$ cat config.mk
export PLATFORM = ihp-sg13g2
export DESIGN_NAME = ex_muldiv_flat
export DESIGN_NICKNAME = d
export VERILOG_FILES = /design/src/rtl/ex_muldiv_if.sv /design/src/rtl/ex_muldiv.sv /design/src/flat_wrapper.sv
export SDC_FILE = /design/constraint.sdc
export NUM_CORES = 2
export LEC_CHECK = 0
export BUFFER_PORTS_ARGS = -buffer_cell sg13g2_buf_2
export CORE_MARGIN = 35
export CORE_UTILIZATION = 60
export CTS_BUF_LIST = sg13g2_buf_16
export CTS_CLUSTER_DIAMETER = 40
export DETAILED_ROUTE_END_ITERATION = 10
export PLACE_DENSITY = 0.78
export SLEW_MARGIN = 40
export SYNTH_ARGS = -nofsm -noshare
export SYNTH_HDL_FRONTEND = slang
export SYNTH_SLANG_ARGS = --single-unit
$ cat constraint.sdc
create_clock -name clk -period 4.55 [get_ports clk]
set_input_delay 0.455 -clock clk [delete_from_list [all_inputs] [get_ports clk]]
set_output_delay 0.455 -clock clk [all_outputs]
set_load 0.02 [all_outputs]
$ cat src/rtl/ex_muldiv_if.sv
// Encodings for the EX stage and the id_ex -> EX -> ex_mem port bundle.
package ex_muldiv_pkg;
    localparam int ALUOP_W    = 8;
    localparam int ALUSEL_W   = 3;
    localparam int REG_ADDR_W = 5;

    localparam logic [ALUOP_W-1:0] ALUOP_NOP   = 8'd0;
    localparam logic [ALUOP_W-1:0] ALUOP_AND   = 8'd1;
    localparam logic [ALUOP_W-1:0] ALUOP_OR    = 8'd2;
    localparam logic [ALUOP_W-1:0] ALUOP_XOR   = 8'd3;
    localparam logic [ALUOP_W-1:0] ALUOP_NOR   = 8'd4;
    localparam logic [ALUOP_W-1:0] ALUOP_SLL   = 8'd5;
    localparam logic [ALUOP_W-1:0] ALUOP_SRL   = 8'd6;
    localparam logic [ALUOP_W-1:0] ALUOP_SRA   = 8'd7;
    localparam logic [ALUOP_W-1:0] ALUOP_ADD   = 8'd8;
    localparam logic [ALUOP_W-1:0] ALUOP_ADDU  = 8'd9;
    localparam logic [ALUOP_W-1:0] ALUOP_SUB   = 8'd10;
    localparam logic [ALUOP_W-1:0] ALUOP_SUBU  = 8'd11;
    localparam logic [ALUOP_W-1:0] ALUOP_SLT   = 8'd12;
    localparam logic [ALUOP_W-1:0] ALUOP_SLTU  = 8'd13;
    localparam logic [ALUOP_W-1:0] ALUOP_MULT  = 8'd14;
    localparam logic [ALUOP_W-1:0] ALUOP_MULTU = 8'd15;
    localparam logic [ALUOP_W-1:0] ALUOP_DIV   = 8'd16;
    localparam logic [ALUOP_W-1:0] ALUOP_DIVU  = 8'd17;
    localparam logic [ALUOP_W-1:0] ALUOP_MFHI  = 8'd18;
    localparam logic [ALUOP_W-1:0] ALUOP_MFLO  = 8'd19;
    localparam logic [ALUOP_W-1:0] ALUOP_MTHI  = 8'd20;
    localparam logic [ALUOP_W-1:0] ALUOP_MTLO  = 8'd21;

    localparam logic [ALUSEL_W-1:0] ALUSEL_NOP   = 3'd0;
    localparam logic [ALUSEL_W-1:0] ALUSEL_LOGIC = 3'd1;
    localparam logic [ALUSEL_W-1:0] ALUSEL_SHIFT = 3'd2;
    localparam logic [ALUSEL_W-1:0] ALUSEL_ARITH = 3'd3;
    localparam logic [ALUSEL_W-1:0] ALUSEL_MOVE  = 3'd4;

    typedef enum logic [1:0] {
        MD_IDLE = 2'd0,
        MD_BUSY = 2'd1,
        MD_DONE = 2'd2
    } md_state_e;
endpackage

// Stall protocol: the instruction on aluop_i/alusel_i/rdata*_i is consumed at a
// clock edge only when stallreq_o is low in that cycle; while stallreq_o is high
// the upstream stages must hold the same instruction. A MUL/DIV op raises
// stallreq_o combinationally in its first cycle and drops it in DONE, so the
// held op retires exactly once. dbg_state mirrors the multiply/divide FSM.
interface ex_muldiv_if #(parameter int WIDTH = 32) ();
    logic [ex_muldiv_pkg::ALUOP_W-1:0]    aluop_i;
    logic [ex_muldiv_pkg::ALUSEL_W-1:0]   alusel_i;
    logic [WIDTH-1:0]                     rdata1_i;
    logic [WIDTH-1:0]                     rdata2_i;
    logic [ex_muldiv_pkg::REG_ADDR_W-1:0] waddr_i;
    logic                                 we_i;
    logic [ex_muldiv_pkg::REG_ADDR_W-1:0] waddr_o;
    logic                                 we_o;
    logic [WIDTH-1:0]                     wdata_o;
    logic                                 stallreq_o;
    logic [WIDTH-1:0]                     hi_o;
    logic [WIDTH-1:0]                     lo_o;
    ex_muldiv_pkg::md_state_e             dbg_state;

    modport master (
        output aluop_i, alusel_i, rdata1_i, rdata2_i, waddr_i, we_i,
        input  waddr_o, we_o, wdata_o, stallreq_o, hi_o, lo_o, dbg_state
    );

    modport slave (
        input  aluop_i, alusel_i, rdata1_i, rdata2_i, waddr_i, we_i,
        output waddr_o, we_o, wdata_o, stallreq_o, hi_o, lo_o, dbg_state
    );
endinterface

$ cat src/rtl/ex_muldiv.sv
// Execute stage: single-cycle ALU plus an iterative multiply/divide unit
// (one shift-add or restoring-divide step per cycle) writing HI/LO.
module ex_muldiv
    import ex_muldiv_pkg::*;
#(
    parameter int WIDTH = 32
) (
    input logic        clk,
    input logic        rst,
    ex_muldiv_if.slave bus
);
    localparam int SHW = $clog2(WIDTH);

    logic [WIDTH-1:0] a, b;
    logic [SHW-1:0]   shamt;
    logic [WIDTH-1:0] sum_res, diff_res, logic_res, shift_res, arith_res;
    logic             add_ovf, sub_ovf, slt_s, slt_u;
    logic [WIDTH-1:0] wdata;
    logic             we;

    logic             is_md, op_div, op_signed, a_neg, b_neg;
    logic [WIDTH-1:0] mag_a, mag_b;

    md_state_e        state_q, state_d;
    logic             stall;
    logic [SHW-1:0]   cnt_q;
    logic [WIDTH-1:0] acc_hi_q, acc_lo_q, opnd_q, raw_a_q;
    logic             is_div_q, neg_q_q, neg_r_q, div_zero_q;
    logic [WIDTH:0]   mul_sum, div_shift, div_diff;
    logic             div_ge;
    logic [WIDTH-1:0] hi_n, lo_n, hi_fin, lo_fin, hi_q, lo_q;
    logic [2*WIDTH-1:0] prod;

    assign a        = bus.rdata1_i;
    assign b        = bus.rdata2_i;
    assign shamt    = a[SHW-1:0];
    assign sum_res  = a + b;
    assign diff_res = a - b;
    assign add_ovf  = (a[WIDTH-1] == b[WIDTH-1]) && (sum_res[WIDTH-1] != a[WIDTH-1]);
    assign sub_ovf  = (a[WIDTH-1] != b[WIDTH-1]) && (diff_res[WIDTH-1] != a[WIDTH-1]);
    assign slt_s    = $signed(a) < $signed(b);
    assign slt_u    = a < b;

    assign is_md     = (bus.aluop_i == ALUOP_MULT) || (bus.aluop_i == ALUOP_MULTU) ||
                       (bus.aluop_i == ALUOP_DIV)  || (bus.aluop_i == ALUOP_DIVU);
    assign op_div    = (bus.aluop_i == ALUOP_DIV)  || (bus.aluop_i == ALUOP_DIVU);
    assign op_signed = (bus.aluop_i == ALUOP_MULT) || (bus.aluop_i == ALUOP_DIV);
    assign a_neg     = op_signed && a[WIDTH-1];
    assign b_neg     = op_signed && b[WIDTH-1];
    assign mag_a     = a_neg ? -a : a;
    assign mag_b     = b_neg ? -b : b;

    // Single-cycle result groups: logic, shift and add/sub/compare.
    always_comb begin
        logic_res = '0;
        shift_res = '0;
        arith_res = '0;
        case (bus.aluop_i)
            ALUOP_AND:  logic_res = a & b;
            ALUOP_OR:   logic_res = a | b;
            ALUOP_XOR:  logic_res = a ^ b;
            ALUOP_NOR:  logic_res = ~(a | b);
            ALUOP_SLL:  shift_res = b << shamt;
            ALUOP_SRL:  shift_res = b >> shamt;
            ALUOP_SRA:  shift_res = $unsigned($signed(b) >>> shamt);
            ALUOP_ADD, ALUOP_ADDU: arith_res = sum_res;
            ALUOP_SUB, ALUOP_SUBU: arith_res = diff_res;
            ALUOP_SLT:  arith_res = {{(WIDTH-1){1'b0}}, slt_s};
            ALUOP_SLTU: arith_res = {{(WIDTH-1){1'b0}}, slt_u};
            default: ;
        endcase
    end

    // Writeback mux and write-enable qualification; reset forces a bubble.
    always_comb begin
        wdata = '0;
        we    = bus.we_i;
        case (bus.alusel_i)
            ALUSEL_LOGIC: wdata = logic_res;
            ALUSEL_SHIFT: wdata = shift_res;
            ALUSEL_ARITH: wdata = arith_res;
            ALUSEL_MOVE:  wdata = (bus.aluop_i == ALUOP_MFHI) ? hi_q :
                                  (bus.aluop_i == ALUOP_MFLO) ? lo_q : '0;
            default: ;
        endcase
        if (((bus.aluop_i == ALUOP_ADD) && add_ovf) || ((bus.aluop_i == ALUOP_SUB) && sub_ovf) ||
            is_md || (bus.aluop_i == ALUOP_MTHI) || (bus.aluop_i == ALUOP_MTLO))
            we = 1'b0;
        if (rst) begin
            wdata = '0;
            we    = 1'b0;
        end
    end

    // Multiply/divide FSM state register.
    always_ff @(posedge clk) begin
        if (rst) state_q <= MD_IDLE;
        else     state_q <= state_d;
    end

    // Next state and stall request; DONE releases the held op and never restarts.
    always_comb begin
        state_d = state_q;
        stall   = 1'b0;
        case (state_q)
            MD_IDLE: if (is_md) begin
                state_d = MD_BUSY;
                stall   = 1'b1;
            end
            MD_BUSY: begin
                stall = 1'b1;
                if (cnt_q == {SHW{1'b1}}) state_d = MD_DONE;
            end
            MD_DONE: state_d = MD_IDLE;
            default: state_d = MD_IDLE;
        endcase
        if (rst) stall = 1'b0;
    end

    // One iteration: shift-add for multiply, restoring subtract-shift for divide.
    // With rem < divisor the trial difference fits WIDTH bits, so its top bit is the borrow.
    always_comb begin
        mul_sum   = {1'b0, acc_hi_q} + (acc_lo_q[0] ? {1'b0, opnd_q} : '0);
        div_shift = {acc_hi_q, acc_lo_q[WIDTH-1]};
        div_diff  = div_shift - {1'b0, opnd_q};
        div_ge    = ~div_diff[WIDTH];
        if (is_div_q) begin
            hi_n = div_ge ? div_diff[WIDTH-1:0] : div_shift[WIDTH-1:0];
            lo_n = {acc_lo_q[WIDTH-2:0], div_ge};
        end else begin
            hi_n = mul_sum[WIDTH:1];
            lo_n = {mul_sum[0], acc_lo_q[WIDTH-1:1]};
        end
    end

    // Operand latch in IDLE and iteration registers in BUSY.
    always_ff @(posedge clk) begin
        if (rst) begin
            cnt_q      <= '0;
            acc_hi_q   <= '0;
            acc_lo_q   <= '0;
            opnd_q     <= '0;
            raw_a_q    <= '0;
            is_div_q   <= 1'b0;
            neg_q_q    <= 1'b0;
            neg_r_q    <= 1'b0;
            div_zero_q <= 1'b0;
        end else begin
            case (state_q)
                MD_IDLE: if (is_md) begin
                    cnt_q      <= '0;
                    acc_hi_q   <= '0;
                    acc_lo_q   <= op_div ? mag_a : mag_b;
                    opnd_q     <= op_div ? mag_b : mag_a;
                    raw_a_q    <= a;
                    is_div_q   <= op_div;
                    neg_q_q    <= a_neg ^ b_neg;
                    neg_r_q    <= a_neg;
                    div_zero_q <= op_div && (b == '0);
                end
                MD_BUSY: begin
                    cnt_q    <= cnt_q + SHW'(1);
                    acc_hi_q <= hi_n;
                    acc_lo_q <= lo_n;
                end
                default: ;
            endcase
        end
    end

    // Sign correction and divide-by-zero override applied in DONE.
    always_comb begin
        prod = {acc_hi_q, acc_lo_q};
        if (neg_q_q) prod = -prod;
        if (!is_div_q) begin
            {hi_fin, lo_fin} = prod;
        end else if (div_zero_q) begin
            hi_fin = raw_a_q;
            lo_fin = '1;
        end else begin
            hi_fin = neg_r_q ? -acc_hi_q : acc_hi_q;
            lo_fin = neg_q_q ? -acc_lo_q : acc_lo_q;
        end
    end

    // HI/LO: loaded leaving DONE, or directly by MTHI/MTLO.
    always_ff @(posedge clk) begin
        if (rst) begin
            hi_q <= '0;
            lo_q <= '0;
        end else if (state_q == MD_DONE) begin
            hi_q <= hi_fin;
            lo_q <= lo_fin;
        end else begin
            if (bus.aluop_i == ALUOP_MTHI) hi_q <= a;
            if (bus.aluop_i == ALUOP_MTLO) lo_q <= a;
        end
    end

    assign bus.waddr_o    = bus.waddr_i;
    assign bus.we_o       = we;
    assign bus.wdata_o    = wdata;
    assign bus.stallreq_o = stall;
    assign bus.hi_o       = hi_q;
    assign bus.lo_o       = lo_q;
    assign bus.dbg_state  = state_q;
endmodule
$ cat src/flat_wrapper.sv
// flat-port wrapper written by rule: the top's interface ports become plain ports
module ex_muldiv_flat import ex_muldiv_pkg::*;
#(
    parameter int WIDTH = 32
)
  (clk, rst, bus_aluop_i, bus_alusel_i, bus_rdata1_i, bus_rdata2_i, bus_waddr_i, bus_we_i, bus_waddr_o, bus_we_o, bus_wdata_o, bus_stallreq_o, bus_hi_o, bus_lo_o, bus_dbg_state);
  ex_muldiv_if #(.WIDTH(WIDTH)) bus_i ();
  input logic clk;
  input logic rst;
  input wire logic [$bits(bus_i.aluop_i)-1:0] bus_aluop_i;
  input wire logic [$bits(bus_i.alusel_i)-1:0] bus_alusel_i;
  input wire logic [$bits(bus_i.rdata1_i)-1:0] bus_rdata1_i;
  input wire logic [$bits(bus_i.rdata2_i)-1:0] bus_rdata2_i;
  input wire logic [$bits(bus_i.waddr_i)-1:0] bus_waddr_i;
  input wire logic [$bits(bus_i.we_i)-1:0] bus_we_i;
  output wire logic [$bits(bus_i.waddr_o)-1:0] bus_waddr_o;
  output wire logic [$bits(bus_i.we_o)-1:0] bus_we_o;
  output wire logic [$bits(bus_i.wdata_o)-1:0] bus_wdata_o;
  output wire logic [$bits(bus_i.stallreq_o)-1:0] bus_stallreq_o;
  output wire logic [$bits(bus_i.hi_o)-1:0] bus_hi_o;
  output wire logic [$bits(bus_i.lo_o)-1:0] bus_lo_o;
  output wire logic [$bits(bus_i.dbg_state)-1:0] bus_dbg_state;
  assign bus_i.aluop_i = bus_aluop_i;
  assign bus_i.alusel_i = bus_alusel_i;
  assign bus_i.rdata1_i = bus_rdata1_i;
  assign bus_i.rdata2_i = bus_rdata2_i;
  assign bus_i.waddr_i = bus_waddr_i;
  assign bus_i.we_i = bus_we_i;
  assign bus_waddr_o = bus_i.waddr_o;
  assign bus_we_o = bus_i.we_o;
  assign bus_wdata_o = bus_i.wdata_o;
  assign bus_stallreq_o = bus_i.stallreq_o;
  assign bus_hi_o = bus_i.hi_o;
  assign bus_lo_o = bus_i.lo_o;
  assign bus_dbg_state = bus_i.dbg_state;
  ex_muldiv #(.WIDTH(WIDTH)) u_core (.clk(clk), .rst(rst), .bus(bus_i));
endmodule
$ cat ihp-sg13g2_excerpts/config.mk
# Some lines of ihp-sg13g2/config.mk
# A value set with ?= is a default, which the design's own settings replace.
export DONT_USE_CELLS += \
sg13g2_lgcp_1 \
sg13g2_sighold \
sg13g2_slgcp_1 \
sg13g2_dfrbp_2
export MIN_ROUTING_LAYER    ?= Metal2
export MAX_ROUTING_LAYER    ?= Metal5
$ cat ihp-sg13g2_excerpts/tech.lef
# Some lines of ihp-sg13g2/lef/sg13g2_tech.lef
LAYER Metal1
  TYPE ROUTING ;
  DIRECTION HORIZONTAL ;
  PITCH 0.42 ;
  WIDTH 0.16 ;
END Metal1
LAYER Metal2
  TYPE ROUTING ;
  DIRECTION VERTICAL ;
  PITCH 0.48 ;
  WIDTH 0.20 ;
END Metal2
LAYER Metal3
  TYPE ROUTING ;
  DIRECTION HORIZONTAL ;
  PITCH 0.42 ;
  WIDTH 0.20 ;
END Metal3
LAYER Metal4
  TYPE ROUTING ;
  DIRECTION VERTICAL ;
  PITCH 0.48 ;
  WIDTH 0.20 ;
END Metal4
LAYER Metal5
  TYPE ROUTING ;
  DIRECTION HORIZONTAL ;
  PITCH 0.42 ;
  WIDTH 0.20 ;
END Metal5
# Some lines of ihp-sg13g2/lef/sg13g2_stdcell.lef
SITE CoreSite
  CLASS CORE ;
  SIZE 0.48 BY 3.78 ;
END CoreSite
$ cat ihp-sg13g2_excerpts/setRC.tcl
# Some lines of ihp-sg13g2/setRC.tcl
# kohm/um and pF/um, for estimates until the routed wires are extracted.
set_layer_rc -layer Metal2 -resistance 2.53519E-03 -capacitance 1.69121E-04
set_layer_rc -layer Metal3 -resistance 1.54329E-03 -capacitance 1.82832E-04
set_layer_rc -layer Metal4 -resistance 6.31424E-04 -capacitance 1.66454E-04
set_layer_rc -layer Metal5 -resistance 6.84051E-04 -capacitance 8.57431E-05
set_wire_rc -signal -resistance 2.07259E-03 -capacitance 1.73072E-04
set_wire_rc -clock -resistance 2.48603E-03 -capacitance 1.44812E-04
$ cat ihp-sg13g2_excerpts/cells.lib
/* An excerpt, not the whole library; the values are those that the flow read. Cells: for some kinds
   of gate, the type with the most instances after synthesis. Some cells of the worst setup path
   after synthesis are included. Delay tables are given for some arcs of that path, cut to the rows
   and columns near its slews and loads. Where several tables fit an arc's edges, the slowest sets
   its delay; tables that set no delay on this path are left out. Everything else is left out. */
/* ihp-sg13g2/lib/sg13g2_stdcell_typ_1p20V_25C.lib */
library (sg13g2_stdcell_typ_1p20V_25C) {
  delay_model : table_lookup;
  capacitive_load_unit (1,pf);
  leakage_power_unit : "1pW";
  time_unit : "1ns";
  voltage_unit : "1V";
  nom_temperature : 25;
  nom_voltage : 1.2;
  operating_conditions (sg13g2_stdcell_typ_1p20V_25C) {
    process : 1;
    temperature : 25;
    voltage : 1.2;
  }
  lu_table_template (TIMING_DELAY_7x7ds1) {
    variable_1 : input_net_transition;
    variable_2 : total_output_net_capacitance;
  }
  cell (sg13g2_a21oi_1) {
    area : 9.072;
    cell_leakage_power : 114.477;
    pin (Y) {
      direction : "output";
      function : "!((A1*A2)+B1)";
    }
    pin (A1) {
      direction : "input";
      capacitance : 0.00301392;
      rise_capacitance : 0.00298592;
      fall_capacitance : 0.00304192;
    }
    pin (A2) {
      direction : "input";
      capacitance : 0.00304949;
      rise_capacitance : 0.00309582;
      fall_capacitance : 0.00300316;
    }
    pin (B1) {
      direction : "input";
      capacitance : 0.00287829;
      rise_capacitance : 0.0029488;
      fall_capacitance : 0.00280779;
    }
  }
  cell (sg13g2_a221oi_1) {
    area : 14.5152;
    pin (Y) {
      direction : "output";
      function : "!((A1*A2)+(B1*B2)+C1)";
      timing () {
        related_pin : "B2";
        timing_sense : negative_unate;
        timing_type : combinational;
        when : "(A1 * !A2 * B1 * !C1)";
        cell_rise (TIMING_DELAY_7x7ds1) {
          index_1 ("0.0186, 0.0966, 0.174");
          index_2 ("0.001, 0.0234");
          values ( \
            "0.107336, 0.3069", \
            "0.136267, 0.33759", \
            "0.157489, 0.364341" \
          );
        }
      }
    }
    pin (A1) {
      direction : "input";
      capacitance : 0.00296655;
      rise_capacitance : 0.00294125;
      fall_capacitance : 0.00299185;
    }
    pin (A2) {
      direction : "input";
      capacitance : 0.00300247;
      rise_capacitance : 0.00305076;
      fall_capacitance : 0.00295419;
    }
    pin (B1) {
      direction : "input";
      capacitance : 0.00292453;
      rise_capacitance : 0.00291621;
      fall_capacitance : 0.00293285;
    }
    pin (B2) {
      direction : "input";
      capacitance : 0.00302059;
      rise_capacitance : 0.00308525;
      fall_capacitance : 0.00295594;
    }
    pin (C1) {
      direction : "input";
      capacitance : 0.0028559;
      rise_capacitance : 0.00293337;
      fall_capacitance : 0.00277843;
    }
  }
  cell (sg13g2_buf_1) {
    area : 7.2576;
    cell_leakage_power : 110.317;
    pin (X) {
      direction : "output";
      function : "A";
      timing () {
        related_pin : "A";
        timing_sense : positive_unate;
        timing_type : combinational;
        cell_fall (TIMING_DELAY_7x7ds1) {
          index_1 ("0.0186, 0.0966");
          index_2 ("0.001, 0.0234, 0.039");
          values ( \
            "0.0526983, 0.107891, 0.142774", \
            "0.0854813, 0.142136, 0.177085" \
          );
        }
      }
    }
    pin (A) {
      direction : "input";
      capacitance : 0.00226339;
      rise_capacitance : 0.00229273;
      fall_capacitance : 0.00223405;
    }
  }
  cell (sg13g2_mux2_1) {
    area : 18.144;
    pin (X) {
      direction : "output";
      function : "(!S*A0)+(S*A1)";
      timing () {
        related_pin : "A0";
        timing_sense : positive_unate;
        timing_type : combinational;
        cell_fall (TIMING_DELAY_7x7ds1) {
          index_1 ("0.0186, 0.0966");
          index_2 ("0.001, 0.0234, 0.039");
          values ( \
            "0.0971854, 0.171616, 0.209093", \
            "0.128783, 0.204304, 0.241968" \
          );
        }
      }
    }
    pin (A0) {
      direction : "input";
      capacitance : 0.00278055;
      rise_capacitance : 0.00282301;
      fall_capacitance : 0.00273808;
    }
    pin (A1) {
      direction : "input";
      capacitance : 0.00288461;
      rise_capacitance : 0.0029269;
      fall_capacitance : 0.00284232;
    }
    pin (S) {
      direction : "input";
      capacitance : 0.00505031;
      rise_capacitance : 0.00509659;
      fall_capacitance : 0.00500403;
    }
  }
  cell (sg13g2_nand3_1) {
    area : 9.072;
    pin (Y) {
      direction : "output";
      function : "!(A*B*C)";
      timing () {
        related_pin : "B";
        timing_sense : negative_unate;
        timing_type : combinational;
        cell_rise (TIMING_DELAY_7x7ds1) {
          index_1 ("0.0186, 0.0966");
          index_2 ("0.001, 0.0234");
          values ( \
            "0.0295372, 0.0930953", \
            "0.057047, 0.136423" \
          );
        }
      }
    }
    pin (A) {
      direction : "input";
      capacitance : 0.00287977;
      rise_capacitance : 0.00291574;
      fall_capacitance : 0.0028438;
    }
    pin (B) {
      direction : "input";
      capacitance : 0.00300949;
      rise_capacitance : 0.00311491;
      fall_capacitance : 0.00290407;
    }
    pin (C) {
      direction : "input";
      capacitance : 0.00297917;
      rise_capacitance : 0.00310025;
      fall_capacitance : 0.00285809;
    }
  }
  cell (sg13g2_nor2_1) {
    area : 7.2576;
    cell_leakage_power : 82.9235;
    pin (Y) {
      direction : "output";
      function : "!(A+B)";
      timing () {
        related_pin : "B";
        timing_sense : negative_unate;
        timing_type : combinational;
        cell_fall (TIMING_DELAY_7x7ds1) {
          index_1 ("0.0186, 0.0966, 0.174, 0.3294");
          index_2 ("0.001, 0.0234");
          values ( \
            "0.0219387, 0.0737406", \
            "0.0431965, 0.119781", \
            "0.0545436, 0.154157", \
            "0.0688692, 0.205559" \
          );
        }
      }
    }
    pin (A) {
      direction : "input";
      capacitance : 0.00304068;
      rise_capacitance : 0.00301218;
      fall_capacitance : 0.00306918;
    }
    pin (B) {
      direction : "input";
      capacitance : 0.00291906;
      rise_capacitance : 0.00299277;
      fall_capacitance : 0.00284534;
    }
  }
  cell (sg13g2_o21ai_1) {
    area : 9.072;
    pin (Y) {
      direction : "output";
      function : "!((A1+A2)*B1)";
      timing () {
        related_pin : "A2";
        timing_sense : negative_unate;
        timing_type : combinational;
        cell_fall (TIMING_DELAY_7x7ds1) {
          index_1 ("0.0186, 0.0966, 0.174, 0.3294, 0.6408");
          index_2 ("0.001, 0.0234");
          values ( \
            "0.0393224, 0.133673", \
            "0.0625656, 0.168741", \
            "0.0752713, 0.197652", \
            "0.0903018, 0.244209", \
            "0.105905, 0.314431" \
          );
        }
      }
    }
    pin (A1) {
      direction : "input";
      capacitance : 0.00337155;
      rise_capacitance : 0.00346418;
      fall_capacitance : 0.00327892;
    }
    pin (A2) {
      direction : "input";
      capacitance : 0.0033406;
      rise_capacitance : 0.00352754;
      fall_capacitance : 0.00315366;
    }
    pin (B1) {
      direction : "input";
      capacitance : 0.00320963;
      rise_capacitance : 0.00329962;
      fall_capacitance : 0.00311964;
    }
  }
}
==> Cells and area after synthesis, for the excerpt's cell types <==
{ "synth_cells_by_type": {"columns": ["cell", "n", "total_area_um2"], "rows": [
  ["nor2_1", 526, 3817.5],
  ["a21oi_1", 493, 4472.5],
  ["buf_1", 489, 3549.0],
  ["o21ai_1", 443, 4018.9],
  ["mux2_1", 165, 2993.8],
  ["a221oi_1", 108, 1567.6],
  ["nand3_1", 65, 589.7],
  ["types not in the excerpt (32)", 1947, 27521.4],
  ["all cells", 4236, 48530.3]
]} }

==> Worst setup path after synthesis, arc by arc <==
Ideal clock, no wire load.
{ "synth_launch": {"kind": "input -> output", "port_arrival_ns": 0.4550} }
{ "synth_arcs": {"columns": ["cell", "arc", "edge_in_out", "in_slew_ns", "load_cap_pF", "cell_delay_ns"], "rows": [
  ["buf_2", "A to X", "rise to rise", 0.0000, 0.0147, 0.0681],
  ["buf_8", "A to X", "rise to rise", 0.0410, 0.0275, 0.0771],
  ["nand2b_1", "B to Y", "rise to fall", 0.0281, 0.0090, 0.0749],
  ["a221oi_1", "B1 to Y", "fall to rise", 0.0658, 0.0090, 0.1840],
  ["o21ai_1", "A2 to Y", "rise to fall", 0.1811, 0.0060, 0.1035],
  ["a21oi_2", "A2 to Y", "fall to rise", 0.0648, 0.0153, 0.1104],
  ["a21oi_1", "A1 to Y", "rise to fall", 0.0933, 0.0116, 0.1182],
  ["a221oi_1", "B2 to Y", "fall to rise", 0.0952, 0.0085, 0.2033],
  ["nand2b_1", "B to Y", "rise to fall", 0.1769, 0.0088, 0.1190],
  ["a221oi_1", "B2 to Y", "fall to rise", 0.0809, 0.0027, 0.1454],
  ["buf_2", "A to X", "rise to rise", 0.1058, 0.0168, 0.1210],
  ["o21ai_1", "A2 to Y", "rise to fall", 0.0487, 0.0054, 0.0679],
  ["a221oi_1", "A2 to Y", "fall to rise", 0.0599, 0.0027, 0.1495],
  ["buf_2", "A to X", "rise to rise", 0.1045, 0.0134, 0.1153],
  ["o21ai_1", "A1 to Y", "rise to fall", 0.0422, 0.0029, 0.0628],
  ["nand3_1", "B to Y", "fall to rise", 0.0399, 0.0027, 0.0421],
  ["buf_2", "A to X", "rise to rise", 0.0385, 0.0145, 0.0864],
  ["o21ai_1", "B1 to Y", "rise to fall", 0.0419, 0.0025, 0.0436],
  ["and2_1", "A to X", "fall to fall", 0.0393, 0.0022, 0.0684],
  ["buf_1", "A to X", "fall to fall", 0.0195, 0.0110, 0.0778],
  ["mux2_1", "A0 to X", "fall to fall", 0.0437, 0.0051, 0.1209],
  ["xnor2_1", "B to Y", "fall to fall", 0.0443, 0.0029, 0.0904],
  ["a221oi_1", "B1 to Y", "fall to rise", 0.0463, 0.0030, 0.1229],
  ["nor2_1", "B to Y", "rise to fall", 0.1106, 0.0200, 0.1138]
]} }
{ "synth_path_end": {"t_arrival_ns": 2.9417, "required_ns": 4.0950, "path_slack_ns": 1.1533} }

==> impl_metrics.prom <==
# TYPE chip_impl_metric gauge
chip_impl_metric{name="post-route-drc-count",unit=""} 0
chip_impl_metric{name="num_io_pins",unit=""} 188
chip_impl_metric{name="drv_fanout",unit=""} 0
chip_impl_info{name="unrepaired_setup_endpoints_after_global_routing",value="no"} 1
chip_impl_metric{name="timing.critical_path.fanout_max",unit=""} 7
chip_impl_metric{name="initial_core_util",unit="%"} 61.1
chip_impl_info{name="critical_path.top_delay_family",value="simple AND/OR/NAND/NOR gates"} 1
chip_impl_info{name="worst_setup_path_startpoint",value="bus_rdata1_i[2]"} 1
chip_impl_metric{name="via_count_of_the_first_global_routing_pass",unit=""} 29348
chip_impl_metric{name="power_density",unit="nW/um^2"} 112
chip_impl_info{name="status",value="completed"} 1
chip_impl_metric{name="tapcell.inserted",unit=""} 0
chip_impl_info{name="timing.critical_path.slowest_stage_cell",value="sg13g2_nor4_1"} 1
chip_impl_metric{name="worst-endpoint-arrival",unit="ps"} 3860
chip_impl_metric{name="setup_viol",unit=""} 0
chip_impl_metric{name="routed-via-count",unit=""} 31042
chip_impl_metric{name="place_hpwl",unit="mm"} 115
chip_impl_metric{name="detailedRoute.firstPassIterationCount",unit=""} 7
chip_impl_metric{name="globalRouteOverflowTotal",unit=""} 0
chip_impl_metric{name="coreArea",unit="um^2"} 79500
chip_impl_metric{name="antenna_violating_nets_post_route",unit=""} 0
chip_impl_metric{name="floorplan.die.width",unit="um"} 354
chip_impl_metric{name="cts_made_buffers",unit=""} 49
chip_impl_info{name="critical_path.endpoint_type",value="output port"} 1
chip_impl_metric{name="cp_num_buf_inv",unit=""} 3
chip_impl_metric{name="avgRoutedWirePerCell",unit="um"} 30.5
chip_impl_metric{name="syn_area_per_cell",unit="um^2"} 11.5
chip_impl_metric{name="die_h",unit="um"} 354
chip_impl_metric{name="placement.io_buffers",unit=""} 177
chip_impl_metric{name="ys_seq_area_share",unit="%"} 20.5
chip_impl_info{name="hp-start",value="u_core.opnd_q[4]"} 1
chip_impl_info{name="path_cells",value="buf_2 -> buf_1 -> nor2_1 -> nor2_1 -> a21oi_1 -> a21oi_1 -> a221oi_1 -> nor4_1 -> a22oi_1 -> nor3_2 -> nor4_1 -> nor4_2 -> nand2_1 -> nor2_1 -> a221oi_1 -> o21ai_1 -> a21oi_1 -> xor2_1 -> a221oi_1 -> nor2_1 -> buf_2"} 1
chip_impl_metric{name="antenna_violations_before_repair",unit=""} 0
chip_impl_metric{name="yosysUniqueCellTypes",unit=""} 39
chip_impl_metric{name="post-synth-top-area-fraction",unit="%"} 20.5
chip_impl_metric{name="grt_util_all_layers",unit="%"} 13.9
chip_impl_info{name="min-delay-path-class",value="register to register"} 1
chip_impl_metric{name="synth-seq-cells",unit=""} 203
chip_impl_metric{name="diodes",unit=""} 0
chip_impl_metric{name="clkLatencyLatePin",unit="ps"} 270
chip_impl_metric{name="global_route_wire_length_before_repair",unit="mm"} 208
chip_impl_info{name="timing_worst_setup_path_type",value="primary input to output port"} 1
chip_impl_metric{name="cts-htree-levels",unit=""} 3
chip_impl_metric{name="worstMarginPinSlew",unit="ps"} 957
chip_impl_info{name="yosys.area.top_type",value="sg13g2_dfrbpq_1"} 1
chip_impl_metric{name="finalNetCount",unit=""} 4637
chip_impl_metric{name="wl",unit="mm"} 140
chip_impl_metric{name="finalWeightedCongestion",unit=""} 0.617
chip_impl_metric{name="clkSlewWorstSetupHoldPaths",unit="ps"} 20
chip_impl_metric{name="tns",unit="ps"} 0
chip_impl_metric{name="synthesis.yosys.warnings",unit=""} 1
chip_impl_info{name="tritoncts_clock_tree",value="built"} 1
chip_impl_metric{name="max-clock-path-buffers",unit=""} 3
chip_impl_metric{name="timing.critical_path.slowest_cell_delay",unit="ps"} 340
chip_impl_metric{name="post_route_cells_drive_above_1_share",unit="%"} 6.24
chip_impl_metric{name="cell_rows",unit=""} 74
chip_impl_metric{name="via_per_inst",unit=""} 6.77
chip_impl_info{name="synth.top_cells.by_area",value="sg13g2_dfrbpq_1 20%, sg13g2_a21oi_1 9.2%, sg13g2_o21ai_1 8.3%"} 1
chip_impl_metric{name="synthesis.area",unit="um^2"} 48500
chip_impl_metric{name="maxSlewViolCount",unit=""} 0
chip_impl_metric{name="vdd.ir_drop.worst",unit="V"} 0.00301
chip_impl_info{name="crit_path_start_kind",value="primary input"} 1
chip_impl_metric{name="grt_start_max_net_pins",unit=""} 9
chip_impl_metric{name="synthesis.instances",unit=""} 4236
chip_impl_metric{name="place_ws",unit="ps"} 215
chip_impl_info{name="ys.flop_type",value="sg13g2_dfrbpq_1"} 1
chip_impl_info{name="path_common_cell",value="sg13g2_nor2_1"} 1
chip_impl_metric{name="timing.clock.skew",unit="ps"} 6.67
chip_impl_metric{name="area_growth",unit="%"} 9.02
chip_impl_metric{name="leakage",unit="nW"} 1890
chip_impl_metric{name="cts.sink_count",unit=""} 203
chip_impl_metric{name="hold_viol",unit=""} 0
chip_impl_metric{name="max_cap_viol_count",unit=""} 0
chip_impl_metric{name="initialDrtViolationCount",unit=""} 2623
chip_impl_info{name="crit-reg2reg-launch",value="u_core.acc_hi_q[0]"} 1
chip_impl_metric{name="die_area",unit="um^2"} 126000
chip_impl_metric{name="post-route-period-util",unit="%"} 94.8
chip_impl_metric{name="worstPathRequired",unit="ps"} 4090
chip_impl_info{name="clock_tree.root_cell",value="sg13g2_buf_16"} 1
chip_impl_metric{name="layout_setup_ws",unit="ps"} 236
chip_impl_metric{name="fmaxAchievable",unit="GHz"} 0.232
chip_impl_metric{name="layout_min_cycle_time",unit="ps"} 4310
chip_impl_metric{name="max_slew_margin",unit="%"} 61.8
[cells in the mapped netlist, types with 18 or more instances]
library cell	number
sg13g2_and2_1	95
sg13g2_dfrbpq_1	203
sg13g2_nor2b_1	125
sg13g2_nand2_1	483
sg13g2_buf_2	53
sg13g2_buf_1	489
sg13g2_xor2_1	80
sg13g2_buf_4	26
sg13g2_a21o_1	45
sg13g2_a21oi_1	493
sg13g2_inv_1	95
sg13g2_or2_1	37
sg13g2_nor2_1	526
sg13g2_nand3_1	65
sg13g2_a22oi_1	129
sg13g2_nor3_1	112
sg13g2_nor2_2	18
sg13g2_o21ai_1	443
sg13g2_nand4_1	26
sg13g2_nand2b_1	83
sg13g2_xnor2_1	195
sg13g2_a221oi_1	108
sg13g2_nand3b_1	19
sg13g2_or3_1	21
sg13g2_mux2_1	165
sg13g2_nor4_1	34
[stage by stage]
stage / util, % / instance area, um^2 / std cells / power, mW / hold WS (ps)
after floorplan: - / 50000 / 4438 / 3.19 / 274
after global placement: 63.1 / 50200 / 4498 / 3.36 / 284
after detailed placement: 63.1 / 50200 / 4498 / 3.37 / 288
after CTS: 66.5 / 52900 / 4577 / 5.89 / 295
after global routing: 66.6 / 52900 / 4582 / 6.08 / 306
final: 66.6 / 52900 / 4582 / 5.94 / 298
[timing repair]
action                     CTS  global route
hold buffers                 0             0
setup endpoints to repair    0            13
gates resized for setup      0             1
setup buffers                0             5
[registers in the layout, indices dropped and copies added, names as in the netlist]
| name | flops |
|---|---|
| u_core.cnt_q | 5 |
| u_core.neg_r_q | 1 |
| u_core.bus.lo_o | 32 |
| u_core.bus.hi_o | 32 |
| u_core.is_div_q | 1 |
| u_core.acc_lo_q | 32 |
| u_core.bus.dbg_state | 2 |
| u_core.neg_q_q | 1 |
| u_core.raw_a_q | 32 |
| u_core.acc_hi_q | 32 |
| u_core.div_zero_q | 1 |
| u_core.opnd_q | 32 |
[logic make-up (layout without fill, tap and decap cells)]
logic type	Yosys count	count (layout)	synth area share (%)
buffers and inverters	679	823	11.0
flip-flops	203	203	20.5
other	1	203	0.0150
XOR/XNOR	275	275	8.23
multiplexers	170	170	6.56
AND/OR/NAND/NOR	1687	1687	28.8
AO/OA/AOI/OAI	1221	1221	24.9
[power by group]
part	internal, mW	switching (mW)
logic	0.336	0.618
clock network	1.78	0.756
registers	2.44	0.0111
total	4.56	1.38
[cell usage in the layout, fill, tap and decap left out, types with 12 or more instances in the layout]
cell type        instances
sg13g2_buf_16           55
sg13g2_xor2_1           80
sg13g2_nor2b_1         125
sg13g2_tiehi           203
sg13g2_a22oi_1         129
sg13g2_nor2_2           18
sg13g2_buf_1           469
sg13g2_or2_1            37
sg13g2_or4_1            12
sg13g2_a21oi_1         493
sg13g2_nand2_1         483
sg13g2_or3_1            21
sg13g2_nor4_1           33
sg13g2_nand2b_1         83
sg13g2_inv_1           103
sg13g2_and2_1           95
sg13g2_a221oi_1        108
sg13g2_and3_1           13
sg13g2_buf_2           179
sg13g2_nor3_1          112
sg13g2_nand3b_1         19
sg13g2_nand4_1          26
sg13g2_o21ai_1         443
sg13g2_dfrbpq_1        203
sg13g2_a21o_1           45
sg13g2_xnor2_1         195
sg13g2_nor2_1          526
sg13g2_mux2_1          165
sg13g2_nand3_1          65
[layer usage]
layer | vias up | global-route usage (%) | routed length, um
Metal5 | - | 0.316 | 1310
Metal4 | 81 | 0.695 | 11100
Metal3 | 1669 | 24.8 | 68900
Metal2 | 14346 | 30.3 | 58600
Metal1 | 14946 | - | -
[worst register-to-register path: stages (launching register included)]
cell             delay [ps]
sg13g2_dfrbpq_1         270
sg13g2_buf_1            200
sg13g2_nor2b_1           90
sg13g2_a21oi_2          110
sg13g2_o21ai_1          160
sg13g2_a221oi_1         290
sg13g2_a221oi_1         180
sg13g2_o21ai_1          300
sg13g2_o21ai_1          110
sg13g2_buf_2            130
sg13g2_o21ai_1          150
sg13g2_a21oi_1          130
sg13g2_o21ai_1          170
sg13g2_nand3_1          170
sg13g2_o21ai_1          110
sg13g2_nand4_1          300
sg13g2_mux2_1           250
sg13g2_and2_1           220
sg13g2_buf_1            340
sg13g2_nor2_2           120
sg13g2_xnor2_1          120
sg13g2_o21ai_1           90
[worst paths after layout]
path / to / slack, ps / depth (start not counted)
setup / recovery: bus_wdata_o[27] / 240 / 21
hold / removal: u_core.opnd_q[4] / 300 / 2
setup reg to reg: u_core.acc_hi_q[3] / 420 / 21
hold reg to reg: u_core.opnd_q[4] / 300 / 2
[layout make-up]
cell class | count | area, um^2
sequential | 203 | 9940
inverter | 96 | 524
clock inverter | 24 | 185
tie | 203 | 1470
fill | 4363 | 26600
clock buffer | 55 | 2490
timing repair buffer | 648 | 5030
multi-input combinational | 3353 | 33300
Note: power is estimated with default switching activity, not from simulation.
